--- config.mk ---
export PLATFORM = asap7
export DESIGN_NAME = eth10_rx
export DESIGN_NICKNAME = d
export VERILOG_FILES = /design/src/rtl/eth10_rx.sv
export SDC_FILE = /design/constraint.sdc
export NUM_CORES = 1
export LEC_CHECK = 0
export ABC_AREA = 1
export BUFFER_PORTS_ARGS = -buffer_cell BUFx2_ASAP7_75t_R
export CORE_ASPECT_RATIO = 0.7
export CORE_UTILIZATION = 55
export CORNER = BC
export CTS_BUF_LIST = BUFx16f_ASAP7_75t_R
export DETAILED_ROUTE_END_ITERATION = 16
export GPL_ROUTABILITY_DRIVEN = 0
export PLACE_DENSITY = 0.75
export SYNTH_ARGS = -nofsm -noshare
export SYNTH_HDL_FRONTEND = slang
export SYNTH_SLANG_ARGS = --single-unit
--- constraint.sdc ---
# times in ps, capacitances in fF
create_clock -name clk -period 290 [get_ports clk]
set_clock_uncertainty 15 [all_clocks]
set_input_delay 14.5 -clock clk [delete_from_list [all_inputs] [get_ports clk]]
set_output_delay 14.5 -clock clk [all_outputs]
set_load 1 [all_outputs]
--- src/rtl/eth10_rx.sv ---
// 10BASE-T receiver: oversampled Manchester decode, preamble/SFD lock, byte
// delivery with SOF/EOF, NLP link integrity. Optional FCS check: FCS_CHECK_EN.
module eth10_rx #(
  parameter int OVS          = 8,
  parameter int MIN_PRE_BITS = 16,
  parameter int LINK_TO      = 4000000
) (
  input  logic       clk,
  input  logic       rst,
  input  logic       rxd,
  output logic [7:0] rx_data,
  output logic       rx_valid,
  output logic       rx_sof,
  output logic       rx_eof,
  output logic       rx_err,
  output logic       crs,
  output logic       link_ok,
  output logic       led_rx
`ifdef FCS_CHECK_EN
  ,
  output logic       crc_ok
`endif
);
  localparam int CW    = $clog2(2*OVS);
  localparam int BLANK = 3*OVS/4;
  localparam int CEND  = 3*OVS/2;

  typedef enum logic [1:0] {IDLE, HUNT, DATA, DROP} state_t;

  state_t        r_state;
  logic          r_s1, r_s2, r_s3;
  logic [CW-1:0] r_since;
  logic [5:0]    r_pre_cnt;
  logic [2:0]    r_bit_cnt;
  logic          r_last, r_got_byte, r_nlp;
  logic [7:0]    r_sh;
  logic [22:0]   r_link_cnt;
  logic          w_edge, w_acc, w_cend, w_reload, w_err;
  logic [7:0]    w_byte;

  assign w_edge = r_s2 ^ r_s3;
  // Edges inside the blanking window are bit-boundary transitions.
  assign w_acc  = w_edge && (r_state == IDLE || r_since > CW'(BLANK));
  assign w_cend = (r_state != IDLE) && !w_acc && (r_since == CW'(CEND));
  assign w_byte = {r_s2, r_sh[7:1]};
  assign w_err  = (r_bit_cnt != 3'd0) || !r_got_byte;
  assign led_rx = ~crs;

`ifdef FCS_CHECK_EN
  logic [31:0] r_crc;

  function automatic logic [31:0] crc_upd(input logic [31:0] c, input logic [7:0] d);
    logic [31:0] r;
    r = c;
    for (int i = 0; i < 8; i++)
      r = (r[0] ^ d[i]) ? ((r >> 1) ^ 32'hEDB88320) : (r >> 1);
    return r;
  endfunction

  assign w_reload = r_nlp | (rx_eof & ~rx_err & crc_ok);
`else
  assign w_reload = r_nlp | (rx_eof & ~rx_err);
`endif

  always_ff @(posedge clk or posedge rst) begin
    if (rst) begin
      {r_s1, r_s2, r_s3} <= 3'b000;
      r_state    <= IDLE;
      r_since    <= '0;
      r_pre_cnt  <= '0;
      r_bit_cnt  <= '0;
      r_last     <= 1'b0;
      r_got_byte <= 1'b0;
      r_nlp      <= 1'b0;
      r_sh       <= '0;
      rx_data    <= '0;
      rx_valid   <= 1'b0;
      rx_sof     <= 1'b0;
      rx_eof     <= 1'b0;
      rx_err     <= 1'b0;
      crs        <= 1'b0;
`ifdef FCS_CHECK_EN
      r_crc      <= '1;
      crc_ok     <= 1'b0;
`endif
    end else begin
      {r_s1, r_s2, r_s3} <= {rxd, r_s1, r_s2};
      rx_valid <= 1'b0;
      rx_sof   <= 1'b0;
      rx_eof   <= 1'b0;
      rx_err   <= 1'b0;
      r_nlp    <= 1'b0;
      if (w_acc)                     r_since <= CW'(1);
      else if (r_since != CW'(CEND)) r_since <= r_since + 1'b1;
      case (r_state)
        IDLE: if (w_acc) begin
          r_state   <= HUNT;
          crs       <= 1'b1;
          r_last    <= r_s2;
          r_pre_cnt <= 6'd1;
        end
        HUNT: if (w_cend) begin
          r_state <= IDLE;
          crs     <= 1'b0;
          r_nlp   <= (r_pre_cnt == 6'd2) && !r_last;
        end else if (w_acc) begin
          r_last <= r_s2;
          if (r_s2 != r_last) begin
            if (r_pre_cnt != 6'd63) r_pre_cnt <= r_pre_cnt + 1'b1;
          end else if (r_s2 && r_pre_cnt >= 6'(MIN_PRE_BITS)) begin
            r_state    <= DATA;
            r_bit_cnt  <= '0;
            r_got_byte <= 1'b0;
`ifdef FCS_CHECK_EN
            r_crc      <= '1;
`endif
          end else begin
            r_state <= DROP;
          end
        end
        DATA: if (w_cend) begin
          r_state <= IDLE;
          crs     <= 1'b0;
          rx_eof  <= 1'b1;
          rx_err  <= w_err;
`ifdef FCS_CHECK_EN
          crc_ok  <= !w_err && (r_crc == 32'hDEBB20E3);
`endif
        end else if (w_acc) begin
          r_sh      <= w_byte;
          r_bit_cnt <= r_bit_cnt + 1'b1;
          if (r_bit_cnt == 3'd7) begin
            rx_data    <= w_byte;
            rx_valid   <= 1'b1;
            rx_sof     <= !r_got_byte;
            r_got_byte <= 1'b1;
`ifdef FCS_CHECK_EN
            r_crc      <= crc_upd(r_crc, w_byte);
            if (!r_got_byte) crc_ok <= 1'b0;
`endif
          end
        end
        default: if (w_cend) begin
          r_state <= IDLE;
          crs     <= 1'b0;
        end
      endcase
    end
  end

  // Reload has priority over the decrement, so a reload on the expiry cycle keeps the link up.
  always_ff @(posedge clk or posedge rst) begin
    if (rst) begin
      r_link_cnt <= '0;
      link_ok    <= 1'b0;
    end else begin
      if (w_reload)                r_link_cnt <= 23'(LINK_TO);
      else if (r_link_cnt != '0)   r_link_cnt <= r_link_cnt - 1'b1;
      link_ok <= (r_link_cnt != '0);
    end
  end
endmodule

==> key figures, run 1 <==
Cells and area
  – Area growth, synth to finish: 17.5%
  – Final core occ: 66.9%
  – Number of antenna diodes: 0
  – Total non-filler cell area in the finished layout: 60.2 µm²
  – Total area of sequential cells: 24.6 µm²
  – Proportion of layout cells with a drive suffix above 1: 22.3%
  – Fill count: approximately 460
  – Count of nets after finishing: 443
  – Area of the multi-input gates: 23.3 µm²

Power and ir drop
  – VDD IR-drop max: 5460 µV
  – Switching part of the total: 37.5%
  – P_leak: between 20 and 30 nW
  – Switching power: 0.000590 W
  – Part of the power in the clock network: 28.5%
  – P per Cell Area: 26200 nW/µm²
  – Relative contribution of combinational cells to total power: 35.8%
  – Internal power: roughly 0.001 W
  – Sequential share of power: a little over a third

Worst setup path
  – Endpoint class of the critical path: flop
  – Crit Path Max Fanout: 12
  – Largest stage delay on the critical path: between 50 and 60 ps
  – Slowest library cell on the worst path: DFFASRHQNx1_ASAP7_75t_R
  – Crit path DAT: 260 ps
  – Element type at the critical path start: flop
  – Required time at the endpoint of the critical path: 295 ps
  – Cell breakdown of the critical path: NOR2x2 > NAND2x2 > NAND2x1 > OAI21x1 > NOR2x2 > NAND2x1 > NAND2x1 > OAI21x1
  – Crit path top cell by count: NAND2x1_ASAP7_75t_R
  – Kind of critical path: flop to flop

Logic synthesis
  – Post-Synthesis Cell Area: 51.2 µm²
  – Register bit total from synthesis: 65
  – Register area share after synthesis: 48.1%
  – Mean post-synth cell area: 0.149 µm²
  – Synth Instances: 345
  – Number of warning messages in the yosys log: 1
  – Synth unique cells: 30

CTS
  – Insertion delay to the later sink of the worst-skew pair: 37 ps
  – Clock root buffer: BUFx16f_ASAP7_75t_R
  – Depth of the CTS H-tree: 3
  – TritonCTS buffer count: 9
  – Setup Buffers After CTS: 0
  – TritonCTS clock tree: done
  – Clock transition at the registers of the reported paths: between 8 and 9 ps
  – Clock sinks: 65
  – Buffer levels on the longest clock path: 2

STA
  – Worst-case setup margin in the final layout: 35.5 ps
  – Worst-margin pin slew: 112 ps
  – Finish-stage setup viols: 0
  – Relative max-transition margin: 65.1%
  – Worst hold slack after final layout: 9.17 ps
  – Peak clock frequency supported by timing: 3930 MHz
  – Setup repair after global routing missed its margin: no
  – Hold violation count in the final report: 0
  – Clock period minus worst slack: 254 ps
  – Final slew viol count: 0
  – Total Negative Setup Slacks: 0 ps
  – Period utilization: between 80% and 90%

GRT
  – Combined global-route utilization of all metal layers: 7.63%
  – Maximum number of pins on one net before global-route repair: 52
  – Global route total overflow: 0
  – Via count of the first global-routing pass: ~2900
  – Global-route wire length before repair: approximately 1300 µm

Route
  – Total DRC errors in the routed layout: 0
  – Vias per cell: 6.17
  – Via total after detailed routing: 3096
  – Sum of routed wire length over all layers: 754 µm
  – Initial DRC count: 53
  – TritonRoute pass-1 iters: 3
  – WL/cell: between 1.5 and 2 µm
  – DRT antenna net count: 0

Die
  – Die height: 10.1 µm
  – Initial cell density of the core: 56.9%
  – Area of the die: 136 µm²
  – Core Box Area: 90.1 µm²
  – Std-Cell Rows: 29
  – Top-level I/O count: 18
  – Floorplan die width: 13.5 µm

Place
  – Worst slack, placed: around 40 ps
  – Port buffer count: 17
  – DPL Wire Length: about 540 µm
  – Placed standard-cell area: 56.4 µm²

Outcome
  – Result of the run: complete, no violations

Job
  – Max-Cap Viols: 0

Hold path
  – Worst hold path class: primary input to async pin
## cells in the final DEF (no fill, tap or decap), types with 2 or more instances in the layout
cell                      n
DFFASRHQNx1_ASAP7_75t_R  65
TIEHIx1_ASAP7_75t_R      65
INVx1_ASAP7_75t_R        49
NOR2x1_ASAP7_75t_R       41
NAND2x1_ASAP7_75t_R      39
AO21x1_ASAP7_75t_R       25
OAI21x1_ASAP7_75t_R      24
BUFx2_ASAP7_75t_R        24
AND2x2_ASAP7_75t_R       13
OA21x2_ASAP7_75t_R       11
XOR2x2_ASAP7_75t_R       11
AOI21x1_ASAP7_75t_R      11
AND3x1_ASAP7_75t_R       10
BUFx16f_ASAP7_75t_R       9
INVx2_ASAP7_75t_R         7
NOR3x1_ASAP7_75t_R        7
NOR2x2_ASAP7_75t_R        5
NAND2x2_ASAP7_75t_R       4
NAND3x1_ASAP7_75t_R       3
AND4x1_ASAP7_75t_R        3
XNOR2x2_ASAP7_75t_R       3
BUFx3_ASAP7_75t_R         3
NOR3x2_ASAP7_75t_R        2
INVx3_ASAP7_75t_R         2
INVx4_ASAP7_75t_R         2
## repair_timing
action                    in CTS  in global routing
hold buffers                   7                  0
hold endpoints to repair      15                  0
gates resized for setup        0                  0
## power by group through the flow
stage | clock, W | sequential [W] | combinational, W
after floorplan | 0 | 0.000555 | 0.000525
after global routing | 0.000463 | 0.000570 | 0.000595
final | 0.000449 | 0.000562 | 0.000565
after global placement | 0 | 0.000563 | 0.000555
after detailed placement | 0 | 0.000566 | 0.000561
after CTS | 0.000454 | 0.000562 | 0.000566
## layout make-up
cell class              count  area share [%]
clock buffers               9            4.79
clock inverters             6           0.726
inverters                  54            4.04
multi-input cells         218            38.7
flip-flops and latches     65            40.9
well taps                  58            2.81
tie cells                  65            4.72
repair buffers             27            3.34
## sequential cells by signal, indices dropped and copies added (netlist names), 2 cells and up
register    count
r_state         2
r_since         4
rx_data         8
r_sh            7
r_pre_cnt       6
r_bit_cnt       3
r_link_cnt     23
## synth_stat cells
library cell	instances	area share, %
BUFx2_ASAP7_75t_R	3	0.43
OR5x1_ASAP7_75t_R	1	0.23
OR2x2_ASAP7_75t_R	1	0.17
XOR2x2_ASAP7_75t_R	11	3.4
BUFx12f_ASAP7_75t_R	1	0.51
NAND2x1_ASAP7_75t_R	39	6.7
NOR3x1_ASAP7_75t_R	7	2.2
AND5x1_ASAP7_75t_R	1	0.23
NAND2x2_ASAP7_75t_R	4	1.1
INVx2_ASAP7_75t_R	4	0.46
AO21x1_ASAP7_75t_R	25	4.3
NOR2x1_ASAP7_75t_R	41	7.0
OA211x2_ASAP7_75t_R	1	0.23
AND4x1_ASAP7_75t_R	3	0.60
NAND3x1_ASAP7_75t_R	3	0.94
NAND3x2_ASAP7_75t_R	1	0.57
OAI21x1_ASAP7_75t_R	24	5.5
XNOR2x2_ASAP7_75t_R	3	0.94
AND3x1_ASAP7_75t_R	10	1.7
OR4x1_ASAP7_75t_R	1	0.20
OA21x2_ASAP7_75t_R	11	2.2
DFFASRHQNx1_ASAP7_75t_R	65	48
BUFx6f_ASAP7_75t_R	2	0.57
NOR3x2_ASAP7_75t_R	2	1.1
TIEHIx1_ASAP7_75t_R	1	0.085
AND2x2_ASAP7_75t_R	13	2.2
AOI21x1_ASAP7_75t_R	11	2.5
NOR2x2_ASAP7_75t_R	5	1.4
INVx1_ASAP7_75t_R	50	4.3
BUFx3_ASAP7_75t_R	1	0.17
## cell families after synthesis
family	Yosys count	share of synthesized area, %
AND/OR/NAND/NOR	132	26.4
other	1	0.0853
buffers and inverters	61	6.40
XOR/XNOR	14	4.38
AO/OA/AOI/OAI	72	14.7
flip-flops	65	48.1
## final timing paths
| kind | startpoint | to | slack, ps | depth (start not counted) |
|---|---|---|---|---|
| max in group asynchronous | rst | r_state[0]$_DFFE_PP0P_ | 210 | 5 |
| worst max-delay path | r_since[0]$_DFFE_PP0P_ | r_pre_cnt[1]$_DFFE_PP0P_ | 36 | 8 |
| worst min register to register | r_s1$_DFF_PP0_ | r_s2$_DFF_PP0_ | 15 | 1 |
| worst max register to register | r_since[0]$_DFFE_PP0P_ | r_pre_cnt[1]$_DFFE_PP0P_ | 36 | 8 |
| min in group clk | rxd | r_s1$_DFF_PP0_ | 10 | 5 |
| worst min-delay path | rst | rx_data[3]$_DFFE_PP0P_ | 9 | 5 |
## per-stage QoR
step / power, W / std cells
finish: 0.00158 / 502
global route: 0.00163 / 502
CTS: 0.00158 / 502
detailed placement: 0.00113 / 480
global placement: 0.00112 / 480
floorplan: 0.00108 / 409
## critical path, delay by kind of cell, from the launching register on
kind               cells  cell delay, ps
and+or+nand+nor        6             126
DFF                    1              54
AOI/OAI and AO/OA      2              37
## routing by layer
metal | up-vias | routed length (µm) | track usage, %
M7 | - | 0 | 0
M3 | 123 | 354 | 14.4
M5 | 0 | 12 | 1.71
M6 | 0 | 0 | 0
M1 | 1207 | - | -
M4 | 16 | 61 | 3.33
M2 | 1750 | 325 | 18.1
No activity file was read; power rests on OpenSTA's default activity.
==> run 2, diff against run 1 <==
Settings changed: PLACE_DENSITY 0.75 to 0.8.
==> run 2 against run 1 <==
The flow now finishes with violations (hold timing). Critical path depth is the same. Maximum frequency grew 1.4%. Sequential power is essentially flat. Total power is essentially flat. Register-to-register slack gained 4 ps. Die area is the same. Cell area shrank 0.29%. Largest power group unchanged.
==> key figures, run 2 (synthesis gave the netlist of run 1 again) <==
Worst setup path
  – Element type at the critical path start: flop
  – Family with the most delay on the worst path: simple AND/OR/NAND/NOR gates
  – Crit Path Max Fanout: 12 (unchanged)
  – Slowest library cell on the worst path: DFFASRHQNx1_ASAP7_75t_R
  – Required time at the endpoint of the critical path: 296 ps (about the same)
  – Critical path buffer and inverter count: 0 (unchanged)
  – Endpoint class of the critical path: flop
  – Cell breakdown of the critical path: NOR2x2 > NAND2x2 > NAND2x1 > OAI21x1 > NOR2x2 > NAND2x1 > NAND2x1 > OAI21x1
  – Kind of critical path: flop to flop
  – Largest stage delay on the critical path: 53 ps (about the same)
  – Crit path top cell by count: NAND2x1_ASAP7_75t_R
  – Crit path DAT: 257 ps (-3 ps)

Route
  – Routed wire length on M4: 70 µm (+15%)
  – M2 layer wirelength in the final routing: 308 µm (-5.2%)
  – Via total after detailed routing: 3039 (-1.8%)
  – Sum of routed wire length over all layers: 745 µm (-1.2%)
  – Total DRC errors in the routed layout: 0 (unchanged)
  – Initial DRC count: 87 (+64%)
  – Amount of wire on M3 after detailed routing: 351 µm (-0.85%)
  – TritonRoute pass-1 iters: 3 (unchanged)
  – DRT antenna net count: 0 (unchanged)
  – WL/cell: 1.49 µm (-0.60%)
  – Vias per cell: 6.09 (-1.3%)

Cells and area
  – Proportion of layout cells with a drive suffix above 1: 21.8% (-0.53 points)
  – Total non-filler cell area in the finished layout: 60.1 µm² (-0.29%)
  – Fill count: 435 (-5.6%)
  – Biggest registers after layout: r_link_cnt (23), rx_data (8), r_sh (7)
  – Register with the most flip-flops: r_link_cnt
  – Area growth, synth to finish: 17.2%
  – Top library cells by usage in the layout, fill and taps aside: 65 x DFFASRHQNx1_ASAP7_75t_R, 65 x TIEHIx1_ASAP7_75t_R, 49 x INVx1_ASAP7_75t_R, 41 x NOR2x1_ASAP7_75t_R, 39 x NAND2x1_ASAP7_75t_R
  – Number of antenna diodes: 0 (unchanged)
  – Largest register FFs: 23 (unchanged)
  – Count of nets after finishing: 440 (-0.68%)

STA
  – Setup repair after global routing missed its margin: no
  – Worst hold slack after final layout: -0.302 ps (-9.47 ps)
  – Peak clock frequency supported by timing: 3990 MHz (+1.4%)
  – Finish-stage setup viols: 0 (unchanged)
  – Worst-margin pin slew: 137 ps (+25.3 ps)
  – Period utilization: 86.5% (-1.3 points)
  – Final slew viol count: 0 (unchanged)
  – Relative max-transition margin: 57.2% (-7.9 points)
  – Clock period minus worst slack: 251 ps (-3.63 ps)
  – Hold violation count in the final report: 3 (+3)
  – Total Negative Setup Slacks: 0 ps (unchanged)

Die
  – Floorplan die width: 13.5 µm (unchanged)
  – Die height: 10.1 µm (unchanged)
  – Core Box Area: 90.1 µm² (unchanged)
  – Area of the die: 136 µm² (unchanged)
  – Top-level I/O count: 18 (unchanged)
  – Initial cell density of the core: 56.9% (unchanged)
  – Std-Cell Rows: 29 (unchanged)

Place
  – DPL Wire Length: 535 µm (-0.58%)
  – Port buffer count: 17 (unchanged)
  – Placed standard-cell area: 56.4 µm² (about the same)

Power and ir drop
  – VDD IR-drop max: 6010 µV (+10%)
  – P_leak: 29.8 nW (-0.59%)
  – P per Cell Area: 26200 nW/µm² (+0.22%)

Outcome
  – Result of the run: complete, but fails checks
  – Violated checks: hold timing

CTS
  – Clock root buffer: BUFx16f_ASAP7_75t_R
  – Clock sinks: 65 (unchanged)
  – Depth of the CTS H-tree: 3 (unchanged)
  – TritonCTS buffer count: 9 (unchanged)
  – Clock transition at the registers of the reported paths: 8 ps (about the same)
  – Buffer levels on the longest clock path: 2 (unchanged)
  – Insertion delay to the later sink of the worst-skew pair: 38 ps (about the same)
  – TritonCTS clock tree: done

GRT
  – Global route total overflow: 0 (unchanged)
  – Combined global-route utilization of all metal layers: 7.62% (about the same)
  – Via count of the first global-routing pass: 2887 (-1.9%)
  – Maximum number of pins on one net before global-route repair: 41 (-21%)
  – Global-route wire length before repair: 1310 µm (-1.8%)

Hold path
  – Worst hold path class: primary input to async pin

Job
  – Max-Cap Viols: 0 (unchanged)
run 2: cell count changes in the layout (fill, tap and decap cells not counted):
cell / before / now
BUFx2_ASAP7_75t_R: 24 / 22
INVx3_ASAP7_75t_R: 2 / 1
INVx4_ASAP7_75t_R: 2 / 1
BUFx3_ASAP7_75t_R: 3 / 1
BUFx6f_ASAP7_75t_R: 0 / 1
INVx5_ASAP7_75t_R: 0 / 1
INVx2_ASAP7_75t_R: 7 / 8
run 2: cell type report:
class | count | area (µm²) | share of cell area (%)
Timing Repair Buffer | 24 | 1.84 | 3.06
Multi-Input combinational cell | 218 | 23.3 | 38.8
Sequential cell | 65 | 24.6 | 41.0
Clock inverter | 6 | 0.437 | 0.728
Inverter | 54 | 2.43 | 4.05
Clock buffer | 9 | 2.89 | 4.81
Tie cell | 65 | 2.84 | 4.73
Tap cell | 58 | 1.69 | 2.82
run 2: through the flow:
| stage | hold WS [ps] | util (%) | setup WS, ps | cells | total power (W) |
|---|---|---|---|---|---|
| detailed placement | 0.789 | 62.6 | 41.1 | 479 | 0.00113 |
| global route | 3.88 | 66.7 | 30.0 | 499 | 0.00163 |
| CTS | 6.15 | 66.7 | 39.9 | 499 | 0.00158 |
| global placement | 0.528 | 62.6 | 47.3 | 479 | 0.00112 |
| floorplan | -10.5 | - | 69.8 | 409 | 0.00108 |
| finish | -0.302 | 66.7 | 39.2 | 499 | 0.00157 |
run 2: worst paths after layout:
check / start / end / slack (ps) / depth (start not counted)
min in group clk: rxd / r_s1$_DFF_PP0_ / 10 / 5
hold reg to reg: r_s1$_DFF_PP0_ / r_s2$_DFF_PP0_ / 14 / 1
hold / removal: rst / r_link_cnt[4]$_DFFE_PP0P_ / -0.3 / 3
setup / recovery: r_since[0]$_DFFE_PP0P_ / r_pre_cnt[1]$_DFFE_PP0P_ / 39 / 8
setup reg to reg: r_since[0]$_DFFE_PP0P_ / r_pre_cnt[1]$_DFFE_PP0P_ / 39 / 8
max in group asynchronous: rst / r_pre_cnt[3]$_DFFE_PP0P_ / 177 / 4
run 2: worst min-delay path: stages:
cell	delay, ps
BUFx2_ASAP7_75t_R	10
BUFx2_ASAP7_75t_R	13
INVx2_ASAP7_75t_R	43
run 2: repair_timing:
item                       CTS  global route
gates resized for setup      0             0
hold endpoints to repair    40             0
hold buffers                 5             0
setup buffers                0             0
setup endpoints to repair    0             0
run 2: power breakdown:
part / internal [W] / switching, W
Clock: 0.000290 / 0.000158
Sequential: 0.000439 / 0.000122
Combinational: 0.000256 / 0.000309
Total: 0.000985 / 0.000589
run 2: per-layer routing:
layer,GRT usage [%],share of wire (%),vias to the layer above
M6,0,0,0
M7,0,0,-
M4,3.36,9.4,20
M2,17.9,41,1682
M5,2.34,2.0,2
M3,14.1,47,134
M1,-,-,1201
